## config.mk

```make
export PLATFORM = ihp-sg13g2
export DESIGN_NAME = shift_sequencer
export DESIGN_NICKNAME = d
export VERILOG_FILES = /design/src/rtl/shift_sequencer_pkg.sv /design/src/rtl/shift_sequencer_step.sv /design/src/rtl/shift_sequencer.sv
export SDC_FILE = /design/constraint.sdc
export NUM_CORES = 1
export LEC_CHECK = 0
export BUFFER_PORTS_ARGS = -buffer_cell sg13g2_buf_2
export CORE_UTILIZATION = 36
export DETAILED_ROUTE_END_ITERATION = 8
export GPL_ROUTABILITY_DRIVEN = 0
export PLACE_DENSITY = 0.52
export SLEW_MARGIN = 25
export SYNTH_ARGS = -nofsm -noshare
export SYNTH_HDL_FRONTEND = slang
export SYNTH_HIERARCHICAL = 1
export SYNTH_SLANG_ARGS = --single-unit
```

## constraint.sdc

```tcl
create_clock -name clk -period 3 [get_ports clk]
set_input_delay 0 -clock clk [delete_from_list [all_inputs] [get_ports clk]]
set_output_delay 0 -clock clk [all_outputs]
set_load 0.02 [all_outputs]
```

## src/rtl/shift_sequencer_pkg.sv

```systemverilog
// Shared encodings for the multi-cycle shift sequencer.
package shift_defs;

  typedef enum logic [1:0] {
    OP_SLL = 2'b00,
    OP_SRL = 2'b01,
    OP_SRA = 2'b10,
    OP_LUI = 2'b11
  } op_e;

  typedef enum logic [1:0] {
    S_IDLE  = 2'b00,
    S_SHIFT = 2'b01,
    S_DONE  = 2'b10
  } state_e;

  // LUI is a fixed left shift by half a word; shamt is ignored.
  localparam logic [5:0] LUI_AMOUNT = 6'd16;

endpackage

```

## src/rtl/shift_sequencer_step.sv

```systemverilog
// One bounded shift step: moves the word by k (0..STEP) bits.
// SRA fills from the sign bit latched at accept, not from the live word.
module shift_step
  import shift_defs::*;
#(
  parameter int STEP  = 4,
  parameter int WIDTH = 32,
  localparam int KW   = $clog2(STEP + 1)
) (
  input  logic [WIDTH-1:0] data_in,
  input  op_e              op,
  input  logic             sign,
  input  logic [KW-1:0]    k,
  output logic [WIDTH-1:0] result
);

  logic [2*WIDTH-1:0] wide;

  // Select shift direction and fill per op; LUI behaves as SLL.
  always_comb begin
    wide   = {{WIDTH{sign}}, data_in} >> k;
    result = data_in << k;
    case (op)
      OP_SRL:  result = data_in >> k;
      OP_SRA:  result = wide[WIDTH-1:0];
      default: result = data_in << k;
    endcase
  end

endmodule

```

## src/rtl/shift_sequencer.sv

```systemverilog
// Multi-cycle shift controller: iterates shift_step until the requested
// amount has been applied, then pulses done for one cycle.
// Optional flush input is enabled by defining SHIFT_SEQ_ABORT_EN.
module shift_sequencer
  import shift_defs::*;
#(
  parameter int STEP  = 4,
  parameter int WIDTH = 32
) (
  input  logic             clk,
  input  logic             reset,
  input  logic             start,
  input  logic [1:0]       op,
  input  logic [4:0]       shamt,
  input  logic [WIDTH-1:0] data_in,
`ifdef SHIFT_SEQ_ABORT_EN
  input  logic             abort,
`endif
  output logic             busy,
  output logic             done,
  output logic [WIDTH-1:0] result
);

  localparam int KW = $clog2(STEP + 1);

  state_e           state;
  op_e              op_r;
  logic             sign_r;
  logic [5:0]       remaining;
  logic [WIDTH-1:0] work;
  logic [KW-1:0]    k;
  logic [WIDTH-1:0] stepped;
  logic [5:0]       load_cnt;
  logic             can_accept;
  logic             accept;
  logic             flush;

  assign can_accept = (state == S_IDLE) || (state == S_DONE);
  assign load_cnt   = (op_e'(op) == OP_LUI) ? LUI_AMOUNT : {1'b0, shamt};

`ifdef SHIFT_SEQ_ABORT_EN
  // Flush wins over a new request, including start in IDLE.
  assign flush  = abort && (state != S_IDLE);
  assign accept = start && !abort && can_accept;
`else
  assign flush  = 1'b0;
  assign accept = start && can_accept;
`endif

  // Step size this cycle: the remainder, capped at STEP.
  always_comb begin
    k = KW'(STEP);
    if (remaining < 6'(STEP)) k = KW'(remaining);
  end

  shift_step #(.STEP(STEP), .WIDTH(WIDTH)) u_step (
    .data_in (work),
    .op      (op_r),
    .sign    (sign_r),
    .k       (k),
    .result  (stepped)
  );

  // FSM, counter and working register; done is registered with the
  // transition into DONE so it is high exactly for the DONE cycle.
  always_ff @(posedge clk) begin
    if (reset) begin
      state     <= S_IDLE;
      op_r      <= OP_SLL;
      sign_r    <= 1'b0;
      remaining <= '0;
      work      <= '0;
      done      <= 1'b0;
    end else begin
      done <= 1'b0;
      if (flush) begin
        state <= S_IDLE;
      end else if (accept) begin
        work      <= data_in;
        op_r      <= op_e'(op);
        sign_r    <= data_in[WIDTH-1];
        remaining <= load_cnt;
        if (load_cnt == 6'd0) begin
          state <= S_DONE;
          done  <= 1'b1;
        end else begin
          state <= S_SHIFT;
        end
      end else begin
        case (state)
          S_SHIFT: begin
            work      <= stepped;
            remaining <= remaining - 6'(k);
            if (remaining == 6'(k)) begin
              state <= S_DONE;
              done  <= 1'b1;
            end
          end
          S_DONE:  state <= S_IDLE;
          default: state <= S_IDLE;
        endcase
      end
    end
  end

  assign busy   = (state == S_SHIFT);
  assign result = work;

endmodule

```

======== After elaboration in Yosys (flattened, before gate mapping) ========
Index checks and enable logic that the tools add are counted.
operators by class
  $add $sub $neg .......................... 1
  $lt $le $gt $ge ......................... 1
  eq/ne operators ......................... 7
  shift-type cells ........................ 3
  mux-type cells .......................... 15
  reduce and logical (&&, ||, !) cells .... 5
operators by type and width
  kind                  number
  $mux W32              2
  $pmux W32 S2          1
  $shr A64 B3 Y32       1
  $shl A32 B3 Y32       1
  $shr A32 B3 Y32       1
  $mux W6               2
  $mux W2               4
  $eq A2 B2 Y1 const B  3
  $eq A6 B3 Y1          1
  $logic_not A6 Y1      1
  $lt A6 B3 Y1 const B  1
  $sub A6 B3 Y6         1
  $mux W5               1
  $eq A2 B1 Y1 const B  2
  $mux W1               4
  $mux W3               1
  $ne A3 B1 Y1 const B  1
  $logic_not A2 Y1      1
  $reduce_bool A2 Y1    1
  $logic_and A1 B1 Y1   1
  $logic_or A1 B1 Y1    1
storage, ports and cells
  flip-flop bits (word level) ............. 44
  bits of input ports ..................... 42
  output and inout port bits .............. 34
  word-level logic and storage cells ...... 38

======== Logic depth before layout (Yosys ltp) ========
Gate-level depths: netlist of the first run.
  word-level depth ........................ 6
  gate-level depth with buffers ........... 12
  mapped depth without buffers ............ 9

======== Cells and area by module ========
The synthesis of the first run kept the hierarchy.
modules (own cells, without submodules)
  module           times used  cells each  area an instance (µm²)  sequential area each (µm²)
  shift_sequencer  1           250         4,432.5                 2,155.5
  shift_step       1           232         4,332.7                 0.0

======== Worst setup path after synthesis of the first run ========
OpenSTA, ideal clock, no wires.
  kind .................................... register to register
  from .................................... register remaining[2]
  to ...................................... register work[18] (netlist: result[18])
  library setup time ...................... 130 ps
  arrival ................................. 1,530 ps
  required time ........................... 2,870 ps
  slack ................................... 1,340 ps
  cell stages (with the launch flop) ...... 10
  period minus slack after synthesis ...... 1,660 ps
  cells stage by stage .................... dfrbpq_1 -> nor4_1 -> and2_1 -> buf_16 -> buf_4 -> mux4_1 -> mux4_1 -> mux2_1 -> nor2_1 -> nor3_1
on the way
  longest elaborated chain between the ends .. 6
  elaborated cells between the ends (all ways) .. 8
  those cells by class .................... order compare (1); shift (3); mux (4)
ends and longest elaborated chain
  element                                  RTL line                    RTL
  start, declared                          shift_sequencer.sv:29       logic [5:0] remaining;
  start signal, assigned                   shift_sequencer.sv:82       remaining <= load_cnt;
  start signal, assigned                   shift_sequencer.sv:93       remaining <= remaining - 6'(k);
  $lt A6 B3 Y1 (*)                         shift_sequencer.sv:53       if (remaining < 6'(STEP)) k = KW'(remaining);
  $mux W3 (*)                              shift_sequencer.sv:53
  via k[0]                                 shift_sequencer.sv:31       logic [KW-1:0] k;
  $shl A32 B3 Y32 (tied with other cells)  --
  $pmux W32 S2 (*)                         shift_sequencer_step.sv:23  case (op)
  via stepped[18]                          shift_sequencer.sv:32       logic [WIDTH-1:0] stepped;
  $mux W32 (*)                             shift_sequencer.sv:90       case (state)
  $mux W32 (*)                             shift_sequencer.sv:78       end else if (accept) begin
  end signal, assigned                     shift_sequencer.sv:79       work <= data_in;
  end signal, assigned                     shift_sequencer.sv:92       work <= stepped;
  end, declared                            shift_sequencer.sv:30       logic [WIDTH-1:0] work;
Mark *: on every way through the listed nets, which the timed path passes. The rest lies on a longest branch. The select of a mux whose other input is x is not followed.
A chain may end at the register's enable or synchronous reset.

======== Final worst setup path of the first run ========
  from .................................... register remaining[2]
  to ...................................... register work[22] (netlist: result[22])
The elaborated chain is that of the path after synthesis.

==> metrics.cfg, run 1 <==
[sta]
timing.slew.headroom = 0.859
drv_fanout = 0
setup_tns_ns = 0
fin_skew_ns = 0.00264
period_needed_ns = 2.18
finalSetupViolations = 0
hold_viol_final = 0
slew_violations = 0
tightestPinTransition_ns = 0.352
post-route-period-util = 0.725
grt_setup_unrepaired = no
max_freq_mhz = 460

[global_route]
grt_max_degree = 9
grt_pass1_vias = 4468
grt_overflow = 0
gr-usage-all-layers = 0.0692
grt_pass1_wl_um = 29500
grt_antenna_before_repair = 0

[floorplan]
num_io_pins = 76
die_area_mm2 = 0.0365
die_w_um = 191
tap_cells = 0
start_util = 0.373
rows = 40
core_mm2 = 0.0235
fp.dieH_um = 191

[clock_network]
cts_root_buffer = buf_8
cts_tree = done
path_clk_slew_ns = 0.03
clock_latency_ns = 0.18
clk_path_buf_depth = 2
htree_num_levels = 3
cts.sinks = 44
cts_buffers = 9

[layout]
utilization = 0.418
stdcell_count = 638
insertedDiodeCount = 0
fill_cells = 1485
fin_nets = 678
design_area_mm2 = 0.00983
drive_gt1_frac = 0.165
area.growth.synth_to_final_pct = 12.2

[worst_hold_path]
hold_path_depth = 3
hold_path.class = in -> reg

[placed_design]
port_buffers = 75
placedCellCount = 611
place_hpwl_um = 14900
place_area_mm2 = 0.00937

[power_and_ir_drop]
p_sw_frac = 0.268
total_power_mw = 1.99
peakVddDrop_mv = 1.29
pwr-share-comb = 0.353
seq_power_share = 0.453
p_int_mw = 1.46
pwr-share-clk = 0.194
switching_power_mw = 0.534
cellLeakagePower_nw = 896
powerDensity_mw_per_mm2 = 203

[setup_path]
worstPathArrival_ns = 2.23
r2r.worst_path.cells = 11
cp_data_required_time_ns = 3.05
startpoint_type = register
worstSetupEndpointType = register
worstPathMaxFanout = 8
critPathKind = reg -> reg

[outcome]
status = completed

[routing]
wl_metal2_um = 9610
dr.pass1.iters = 4
routed-wl-metal4_um = 341
drc = 0
routed_via_density = 6.39
wirelength_um = 18500
wl_per_cell_um = 29.0
dr_total_vias = 4078
drt_iter0_drc = 218
drtAntennaViolNets = 0
wl_metal3_um = 8540

[logic_synthesis]
ys_top_cells_by_area = dfrbpq_1 (25%), mux4_1 (23%), mux2_1 (16%)
synth_area_per_cell_um2 = 18.2
netlist_instances = 482
ys_types = 33
synth_top_area_cell = dfrbpq_1
synthesis.area_mm2 = 0.00877
seq_area_frac_synth = 0.246
yosysTopAreaCellShare = 0.246
ys_warn_count = 4
synth-seq-cells = 44

[run]
maxCapViolations = 0

placed cells by master (no fill, tap or decap):
cell | Yosys | final
or2_1 | 5 | 5
xor2_1 | 1 | 1
a21o_1 | 1 | 1
a221oi_1 | 6 | 6
buf_1 | 28 | 69
dlygate4sd3_1 | 0 | 14
nor2b_2 | 1 | 1
nand3b_1 | 4 | 4
nor2_1 | 74 | 74
a21oi_1 | 21 | 21
buf_8 | 12 | 9
tiehi | 1 | 44
and2_1 | 6 | 6
nand2b_1 | 8 | 8
nand2_1 | 24 | 24
a22oi_1 | 4 | 4
nor4_1 | 4 | 4
o21ai_1 | 19 | 19
inv_2 | 1 | 1
dfrbpq_1 | 44 | 44
buf_2 | 11 | 78
xnor2_1 | 1 | 1
inv_1 | 4 | 8
nor3_2 | 14 | 14
nor2b_1 | 5 | 5
mux2_1 | 78 | 78
nand3_1 | 10 | 10
and4_1 | 1 | 1
inv_4 | 1 | 1
mux4_1 | 54 | 54
nor3_1 | 28 | 28
nand2b_2 | 1 | 1
worst max-delay path, stage by stage, from the launching register on:
cell and delay [ns]:
dfrbpq_1 0.24, nor4_1 0.30, and2_1 0.22, buf_1 0.16, buf_2 0.18, buf_2 0.21
mux4_1 0.30, o21ai_1 0.10, o21ai_1 0.08, mux2_1 0.13, nor2_1 0.08, nor3_2 0.05
per-stage QoR:
stage	hold WS, ns	setup WS [ns]
floorplan	0.106	1.34
global placement	0.190	0.874
detailed placement	0.188	0.814
CTS	0.00136	0.807
global route	0.00199	0.636
finish	0.0178	0.824
final timing paths:
path | startpoint | endpoint | slack, ns
setup / recovery | remaining[2]$_SDFFE_PP0P_ | result[22]$_SDFFE_PP0P_ | 0.82
hold / removal | data_in[17] | result[17]$_SDFFE_PP0P_ | 0.02
setup reg to reg | remaining[2]$_SDFFE_PP0P_ | result[22]$_SDFFE_PP0P_ | 0.82
hold reg to reg | sign_r$_SDFFE_PP0P_ | sign_r$_SDFFE_PP0P_ | 0.32
synth_stat cells:
cell / number
xor2_1: 1
a221oi_1: 6
nor3_1: 28
and2_1: 6
inv_1: 4
a22oi_1: 4
nor2_1: 74
xnor2_1: 1
nand2_1: 24
buf_1: 28
nand3b_1: 4
o21ai_1: 19
nor4_1: 4
mux4_1: 54
buf_16: 6
nand2b_1: 8
buf_4: 4
nor2b_2: 1
mux2_1: 78
nand3_1: 10
tiehi: 1
or2_1: 5
inv_2: 1
a21oi_1: 21
a21o_1: 1
buf_2: 11
dfrbpq_1: 44
nor3_2: 14
buf_8: 12
nand2b_2: 1
inv_4: 1
and4_1: 1
nor2b_1: 5
cells by family (layout without fill, tap and decap cells):
logic type | Yosys count | in the layout | share of synthesized area
and+or+nand+nor | 185 | 185 | 0.187
buffers and inverters | 67 | 180 | 0.109
AOI/OAI and AO/OA | 51 | 51 | 0.0577
xor gates and xnor gates | 2 | 2 | 0.00331
DFF | 44 | 44 | 0.246
other | 1 | 44 | 0.000828
muxes | 132 | 132 | 0.396
sequential cells by signal, indices dropped and copies added, names as in the netlist:
name,flops
remaining,6
result,32
done,1
sign_r,1
state,2
op_r,2
power by group through the flow:
stage / logic (mW) / registers [mW] / clock network [mW]
3_5_place_dp: 0.692 / 0.913 / 0
3_3_place_gp: 0.690 / 0.911 / 0
5_1_grt: 0.762 / 0.912 / 0.427
2_1_floorplan: 0.553 / 0.919 / 0
6_report: 0.704 / 0.904 / 0.387
4_1_cts: 0.706 / 0.906 / 0.401
per-layer routing:
layer / share of wire / vias up / track usage
Metal5: 0 / - / 0
Metal4: 0.018 / 0 / 0
Metal3: 0.46 / 43 / 0.114
Metal2: 0.52 / 1907 / 0.169
Metal1: - / 2128 / -
what timing repair did:
| action | CTS | global route |
|---|---|---|
| setup buffers | 0 | 0 |
| hold buffers | 14 | 0 |
| gates resized for setup | 0 | 0 |
| hold endpoints to repair | 14 | 0 |
layout make-up:
| class | instances | area, µm² | share of cell area |
|---|---|---|---|
| Clock buffer | 9 | 212 | 0.0216 |
| Sequential cell | 44 | 2160 | 0.219 |
| Inverter | 6 | 39.9 | 0.00406 |
| Multi-Input combinational cell | 370 | 5650 | 0.574 |
| Tie cell | 44 | 319 | 0.0325 |
| Clock inverter | 4 | 21.8 | 0.00221 |
| Timing Repair Buffer | 161 | 1440 | 0.146 |
Power figures use the tool's default switching activity.
==> run 2, diff against run 1 <==
--- a/config.mk
+++ b/config.mk
@@ -5,6 +5,7 @@
 export SDC_FILE = /design/constraint.sdc
 export NUM_CORES = 1
 export LEC_CHECK = 0
+export ABC_AREA = 1
 export BUFFER_PORTS_ARGS = -buffer_cell sg13g2_buf_2
 export CORE_UTILIZATION = 36
 export DETAILED_ROUTE_END_ITERATION = 8
==> constraint.sdc (replaced) <==
create_clock -name clk -period 2.19 [get_ports clk]
set_input_delay 0 -clock clk [delete_from_list [all_inputs] [get_ports clk]]
set_output_delay 0 -clock clk [all_outputs]
set_load 0.02 [all_outputs]
==> run 2 against run 1 <==
Compared with the run above: flip-flop and latch count unchanged; critical path type unchanged; hold slack improved by 0.029 ns; sequential power increased by 42%; largest power group unchanged.
==> metrics.cfg, run 2 <==
[outcome]
status = completed

[placed_design]
place_hpwl_um = 17200
dpl_worst_slack_ns = 0.231
port_buffers = 75

[setup_path]
worstPathArrival_ns = 1.97
cp_slowest_stage_delay_ns = 0.21
crit_slowest_cell = dfrbpq_1
critPathKind = reg -> reg
r2r.worst_path.cells = 14
startpoint_type = register
path_cells = nor2_1 > nand3_1 > buf_1 > nor2b_1 > buf_1 > buf_1 > nand3_1 > o21ai_1 > nand2_1 > nand3_1 > nand3_1 > nand2b_1 > o21ai_1 > a21oi_1
worstPathMaxFanout = 8
worstSetupEndpointType = register
cpMostUsedCell = nand3_1
cp_data_required_time_ns = 2.25

[routing]
dr_total_vias = 5324
routed_via_density = 5.73
wl_metal2_um = 10900
wl_metal3_um = 9340
drt_iter0_drc = 337
routed-wl-metal4_um = 556
drtAntennaViolNets = 0
wirelength_um = 20800
dr.pass1.iters = 4
wl_per_cell_um = 22.4
drc = 0

[sta]
setup_tns_ns = 0
slew_violations = 0
hold_slack_ns = 0.0471
fin_skew_ns = 0.00144
tightestPinTransition_ns = 0.313
finalSetupViolations = 0
post-route-period-util = 0.872
period_needed_ns = 1.91
grt_setup_unrepaired = no
drv_fanout = 0
timing.slew.headroom = 0.875
max_freq_mhz = 524
fin_ws_ns = 0.280
hold_viol_final = 0

[global_route]
gr-usage-all-layers = 0.0789
grt_overflow = 0
grt_pass1_wl_um = 32900
grt_pass1_vias = 5367
grt_max_degree = 9
grt_antenna_before_repair = 0

[logic_synthesis]
seq_area_frac_synth = 0.255
ys_top_cells_by_area = dfrbpq_1 (25%), o21ai_1 (15%), nand2_1 (13%)
synth_top_area_cell = dfrbpq_1
synth_flop_cell = dfrbpq_1
synth_most_common_cell = nand2_1
yosysTopAreaCellShare = 0.255
netlist_instances = 768
synth_top_cells_by_count = nand2_1 (147), o21ai_1 (137), a21oi_1 (93)
ys_warn_count = 4
ys_types = 24
synth-seq-cells = 44
synthesis.area_mm2 = 0.00846
synth_area_per_cell_um2 = 11.0

[layout]
insertedDiodeCount = 0
fin_nets = 969
area.growth.synth_to_final_pct = 14.8
mostFrequentLayoutCell = nand2_1
drive_gt1_frac = 0.116
final_cell_mix = nand2_1 (147), o21ai_1 (137), a21oi_1 (93)
largest_reg_flops = 32
utilization = 0.421

[run]
maxCapViolations = 0

[floorplan]
fp.dieH_um = 188
die_area_mm2 = 0.0355
tap_cells = 0
die_w_um = 188
rows = 40
core_mm2 = 0.0231
start_util = 0.367
num_io_pins = 76

[worst_hold_path]
hold_path_depth = 3
hold_path.class = in -> reg

[power_and_ir_drop]
switching_power_mw = 1.06
p_int_mw = 2.01
peakVddDrop_mv = 5.29
powerDensity_mw_per_mm2 = 315
cellLeakagePower_nw = 853
pwr-share-comb = 0.408
pwr-share-clk = 0.175
seq_power_share = 0.417
p_sw_frac = 0.345
total_power_mw = 3.06

[clock_network]
path_clk_slew_ns = 0.03
cts_setup_buffers = 0
cts_tree = done
cts.sinks = 44
htree_num_levels = 3
clock_latency_ns = 0.18
cts_buffers = 9
clk_path_buf_depth = 2
cts_root_buffer = buf_8

run 2: cell count changes after synthesis, sizes merged, moves of 5 or more:
cell / previous run / this run
mux4: 54 / 0
or2: 5 / 0
a21oi: 21 / 93
nand2b: 9 / 61
inv: 6 / 73
nand2: 24 / 148
nand3: 10 / 40
nor3: 42 / 7
o21ai: 19 / 137
buf: 61 / 55
mux2: 78 / 21
a221oi: 6 / 0
run 2: kinds of logic (layout without fill, tap and decap cells):
group                  Yosys count  count (layout)  share of synthesized area
buffers and inverters          128             246                      0.127
AND/OR/NAND/NOR                338             338                      0.317
other                            1              44                   0.000858
multiplexers                    21              21                     0.0450
XOR/XNOR                         1               1                    0.00172
AO/OA/AOI/OAI                  235             235                      0.254
flip-flops                      44              44                      0.255
run 2: repair_timing:
action                                 4_1_cts  5_1_grt
hold buffers                                 2        0
endpoints found under the hold margin        5        0
resized for setup                            0        1
setup endpoints to repair                    0        4
run 2: metal layers:
layer	vias up	global-route usage	share of wire
Metal5	-	0	0.00019
Metal4	2	0.000877	0.027
Metal3	102	0.126	0.45
Metal2	2411	0.196	0.52
Metal1	2809	-	-
run 2: power groups by stage:
stage	clock (mW)	combinational (mW)	sequential (mW)
after CTS	0.563	1.25	1.28
after global placement	0	1.24	1.29
after floorplan	0	0.907	1.31
final	0.537	1.25	1.28
after detailed placement	0	1.24	1.29
after global routing	0.593	1.40	1.29
run 2: worst paths after layout:
kind / to / slack, ns / start
setup / recovery: result[26]$_SDFFE_PP0P_ / 0.28 / remaining[3]$_SDFFE_PP0P_
hold / removal: op_r[0]$_SDFFE_PP0P_ / 0.05 / op[0]
setup reg to reg: result[26]$_SDFFE_PP0P_ / 0.28 / remaining[3]$_SDFFE_PP0P_
hold reg to reg: remaining[5]$_SDFFE_PP0P_ / 0.31 / remaining[5]$_SDFFE_PP0P_
run 2: area by class of cell:
class                      count  area (µm²)
tie                           44         319
fill                        1598       13400
clock inverter                 4        21.8
timing repair buffer         160        1350
clock buffer                   9         212
multi-input combinational    595        5230
sequential                    44        2160
inverter                      73         428
run 2: per-stage QoR:
step           area, µm²  cells
6_report            9710    929
4_1_cts             9710    929
3_3_place_gp        9440    914
3_5_place_dp        9440    914
5_1_grt             9710    929
2_1_floorplan       8770    811
run 2: worst max-delay path: cells and delay by family (launching register included):
family | cells | cell delay (ns)
buf+inv | 3 | 0.52
compound gates | 3 | 0.21
simple gates | 8 | 0.83
flops | 1 | 0.21
==> run 3, diff against run 2 <==
--- a/config.mk
+++ b/config.mk
@@ -7,10 +7,10 @@
 export LEC_CHECK = 0
 export ABC_AREA = 1
 export BUFFER_PORTS_ARGS = -buffer_cell sg13g2_buf_2
-export CORE_UTILIZATION = 36
+export CORE_UTILIZATION = 50
 export DETAILED_ROUTE_END_ITERATION = 8
-export GPL_ROUTABILITY_DRIVEN = 0
-export PLACE_DENSITY = 0.52
+export MAX_ROUTING_LAYER = Metal4
+export PLACE_DENSITY = 0.69
 export SLEW_MARGIN = 25
 export SYNTH_ARGS = -nofsm -noshare
 export SYNTH_HDL_FRONTEND = slang
==> run 3 against run 2 <==
Compared with the run above: global-route usage grew 6.3 points; critical path depth grew 1; register-to-register slack gained 0.03 ns; sequential power is essentially flat; via count grew 5.2%; routed wire length shrank 3.5%; clock power shrank 31%; sequential share of layout area shrank 0.94 points; combinational power is essentially flat; total power shrank 4.8%; critical path type unchanged; critical endpoint is now result[12]$_SDFFE_PP0P_; largest cell class unchanged.
==> metrics.cfg, run 3 (synthesis results as in run 2) <==
[power_and_ir_drop]
p_sw_frac = 0.356
total_power_mw = 2.92
switching_power_mw = 1.04
powerDensity_mw_per_mm2 = 288
cellLeakagePower_nw = 449
pwr-share-comb = 0.439
peakVddDrop_mv = 8.24
pwr-share-clk = 0.127
p_int_mw = 1.88
seq_power_share = 0.434

[setup_path]
critPathKind = reg -> reg
cp_data_required_time_ns = 2.31
startpoint_type = register
worstPathMaxFanout = 8
worstPathArrival_ns = 2.00
worstSetupEndpointType = register

[clock_network]
cts_tree = done
path_clk_slew_ns = 0.05
cts_setup_buffers = 0
cts_root_buffer = buf_4
cts_buffers = 9
clock_latency_ns = 0.24
clk_path_buf_depth = 2
htree_num_levels = 3
hold_buffers = 34
cts.sinks = 44
cts_resized = 0

[sta]
setup_tns_ns = 0
timing.slew.headroom = 0.874
grt_setup_unrepaired = no
max_freq_mhz = 531
slew_violations = 0
hold_viol_final = 0
finalSetupViolations = 0
tightestPinTransition_ns = 0.316
period_needed_ns = 1.88
drv_fanout = 0
fin_skew_ns = 0.00604
post-route-period-util = 0.860

[layout]
mostFrequentLayoutCell = nand2_1
design_area_mm2 = 0.0101
utilization = 0.609
insertedDiodeCount = 0
area.growth.synth_to_final_pct = 19.9
final_cell_mix = nand2_1 (147), o21ai_1 (137), a21oi_1 (93)
largest_reg_flops = 32
stdcell_count = 961
fin_nets = 1001
drive_gt1_frac = 0.111

[routing]
routed-wl-metal4_um = 983
drtAntennaViolNets = 0
wl_per_cell_um = 20.9
drt_iter0_drc = 380
drc = 0
wl_metal2_um = 10500
dr_total_vias = 5599
wirelength_um = 20100
wl_metal3_um = 8540
routed_via_density = 5.83
dr.pass1.iters = 4

[global_route]
gr-usage-all-layers = 0.142
grt_pass1_vias = 5464
grt_pass1_wl_um = 32800
grt_overflow = 0
grt_max_degree = 9
grt_antenna_before_repair = 0

[placed_design]
placedCellCount = 914
place_hpwl_um = 16000
port_buffers = 75
place.gp.congestion = 0.632
place_area_mm2 = 0.00944

[floorplan]
num_io_pins = 76
rows = 34
die_area_mm2 = 0.0273
tap_cells = 0
start_util = 0.508
fp.dieH_um = 165
die_w_um = 165
core_mm2 = 0.0167

[outcome]
status = completed

[run]
maxCapViolations = 0

[worst_hold_path]
hold_path.class = in -> reg

==> run 3: cell count changes in the layout (fill, tap and decap cells not counted), sizes merged <==
cell         delta
dlygate4sd3    +32
==> run 3: cell type report <==
type / instances / area, µm²
Multi-Input combinational cell: 595 / 5230
Sequential cell: 44 / 2160
Clock buffer: 9 / 131
Fill cell: 991 / 6510
Inverter: 73 / 428
Tie cell: 44 / 319
Timing Repair Buffer: 192 / 1860
Clock inverter: 4 / 21.8
==> run 3: metal layers <==
metal,vias up,global-route usage,part of all wire
Metal1,2882,-,-
Metal4,0,0.00203,0.049
Metal5,-,-,0
Metal3,199,0.152,0.43
Metal2,2518,0.271,0.53
==> run 3: final timing paths <==
check | start | endpoint | slack, ns | cells past startpoint
max | remaining[3]$_SDFFE_PP0P_ | result[12]$_SDFFE_PP0P_ | 0.31 | 15
min | data_in[3] | result[3]$_SDFFE_PP0P_ | 0.02 | 3
min reg2reg | remaining[5]$_SDFFE_PP0P_ | remaining[5]$_SDFFE_PP0P_ | 0.32 | 2
max reg2reg | remaining[3]$_SDFFE_PP0P_ | result[12]$_SDFFE_PP0P_ | 0.31 | 15
==> run 3: through the flow <==
| stage | setup WS (ns) | hold slack [ns] |
|---|---|---|
| 3_3_place_gp | 0.328 | 0.167 |
| 5_1_grt | 0.0807 | 0.00176 |
| 6_report | 0.306 | 0.0165 |
| 4_1_cts | 0.298 | 0.00544 |
| 3_5_place_dp | 0.318 | 0.171 |
| 2_1_floorplan | 0.697 | 0.0527 |
==> run 3: power by group through the flow <==
| stage | clock network (mW) | logic, mW | registers [mW] |
|---|---|---|---|
| floorplan | 0 | 0.907 | 1.31 |
| finish | 0.370 | 1.28 | 1.27 |
| detailed placement | 0 | 1.22 | 1.28 |
| global placement | 0 | 1.21 | 1.28 |
| global route | 0.424 | 1.43 | 1.28 |
| CTS | 0.387 | 1.27 | 1.27 |
==> run 3: worst max-delay path: stages, from the launching register on <==
cell	delay (ns)
dfrbpq_1	0.22
nor2_1	0.09
nand3_1	0.11
nor2b_1	0.18
buf_2	0.18
buf_1	0.19
nand2_1	0.10
o21ai_1	0.09
nand2b_1	0.11
o21ai_1	0.07
nand2_1	0.05
nand3_1	0.10
nand2_1	0.05
nand2b_1	0.08
o21ai_1	0.05
a21oi_1	0.08
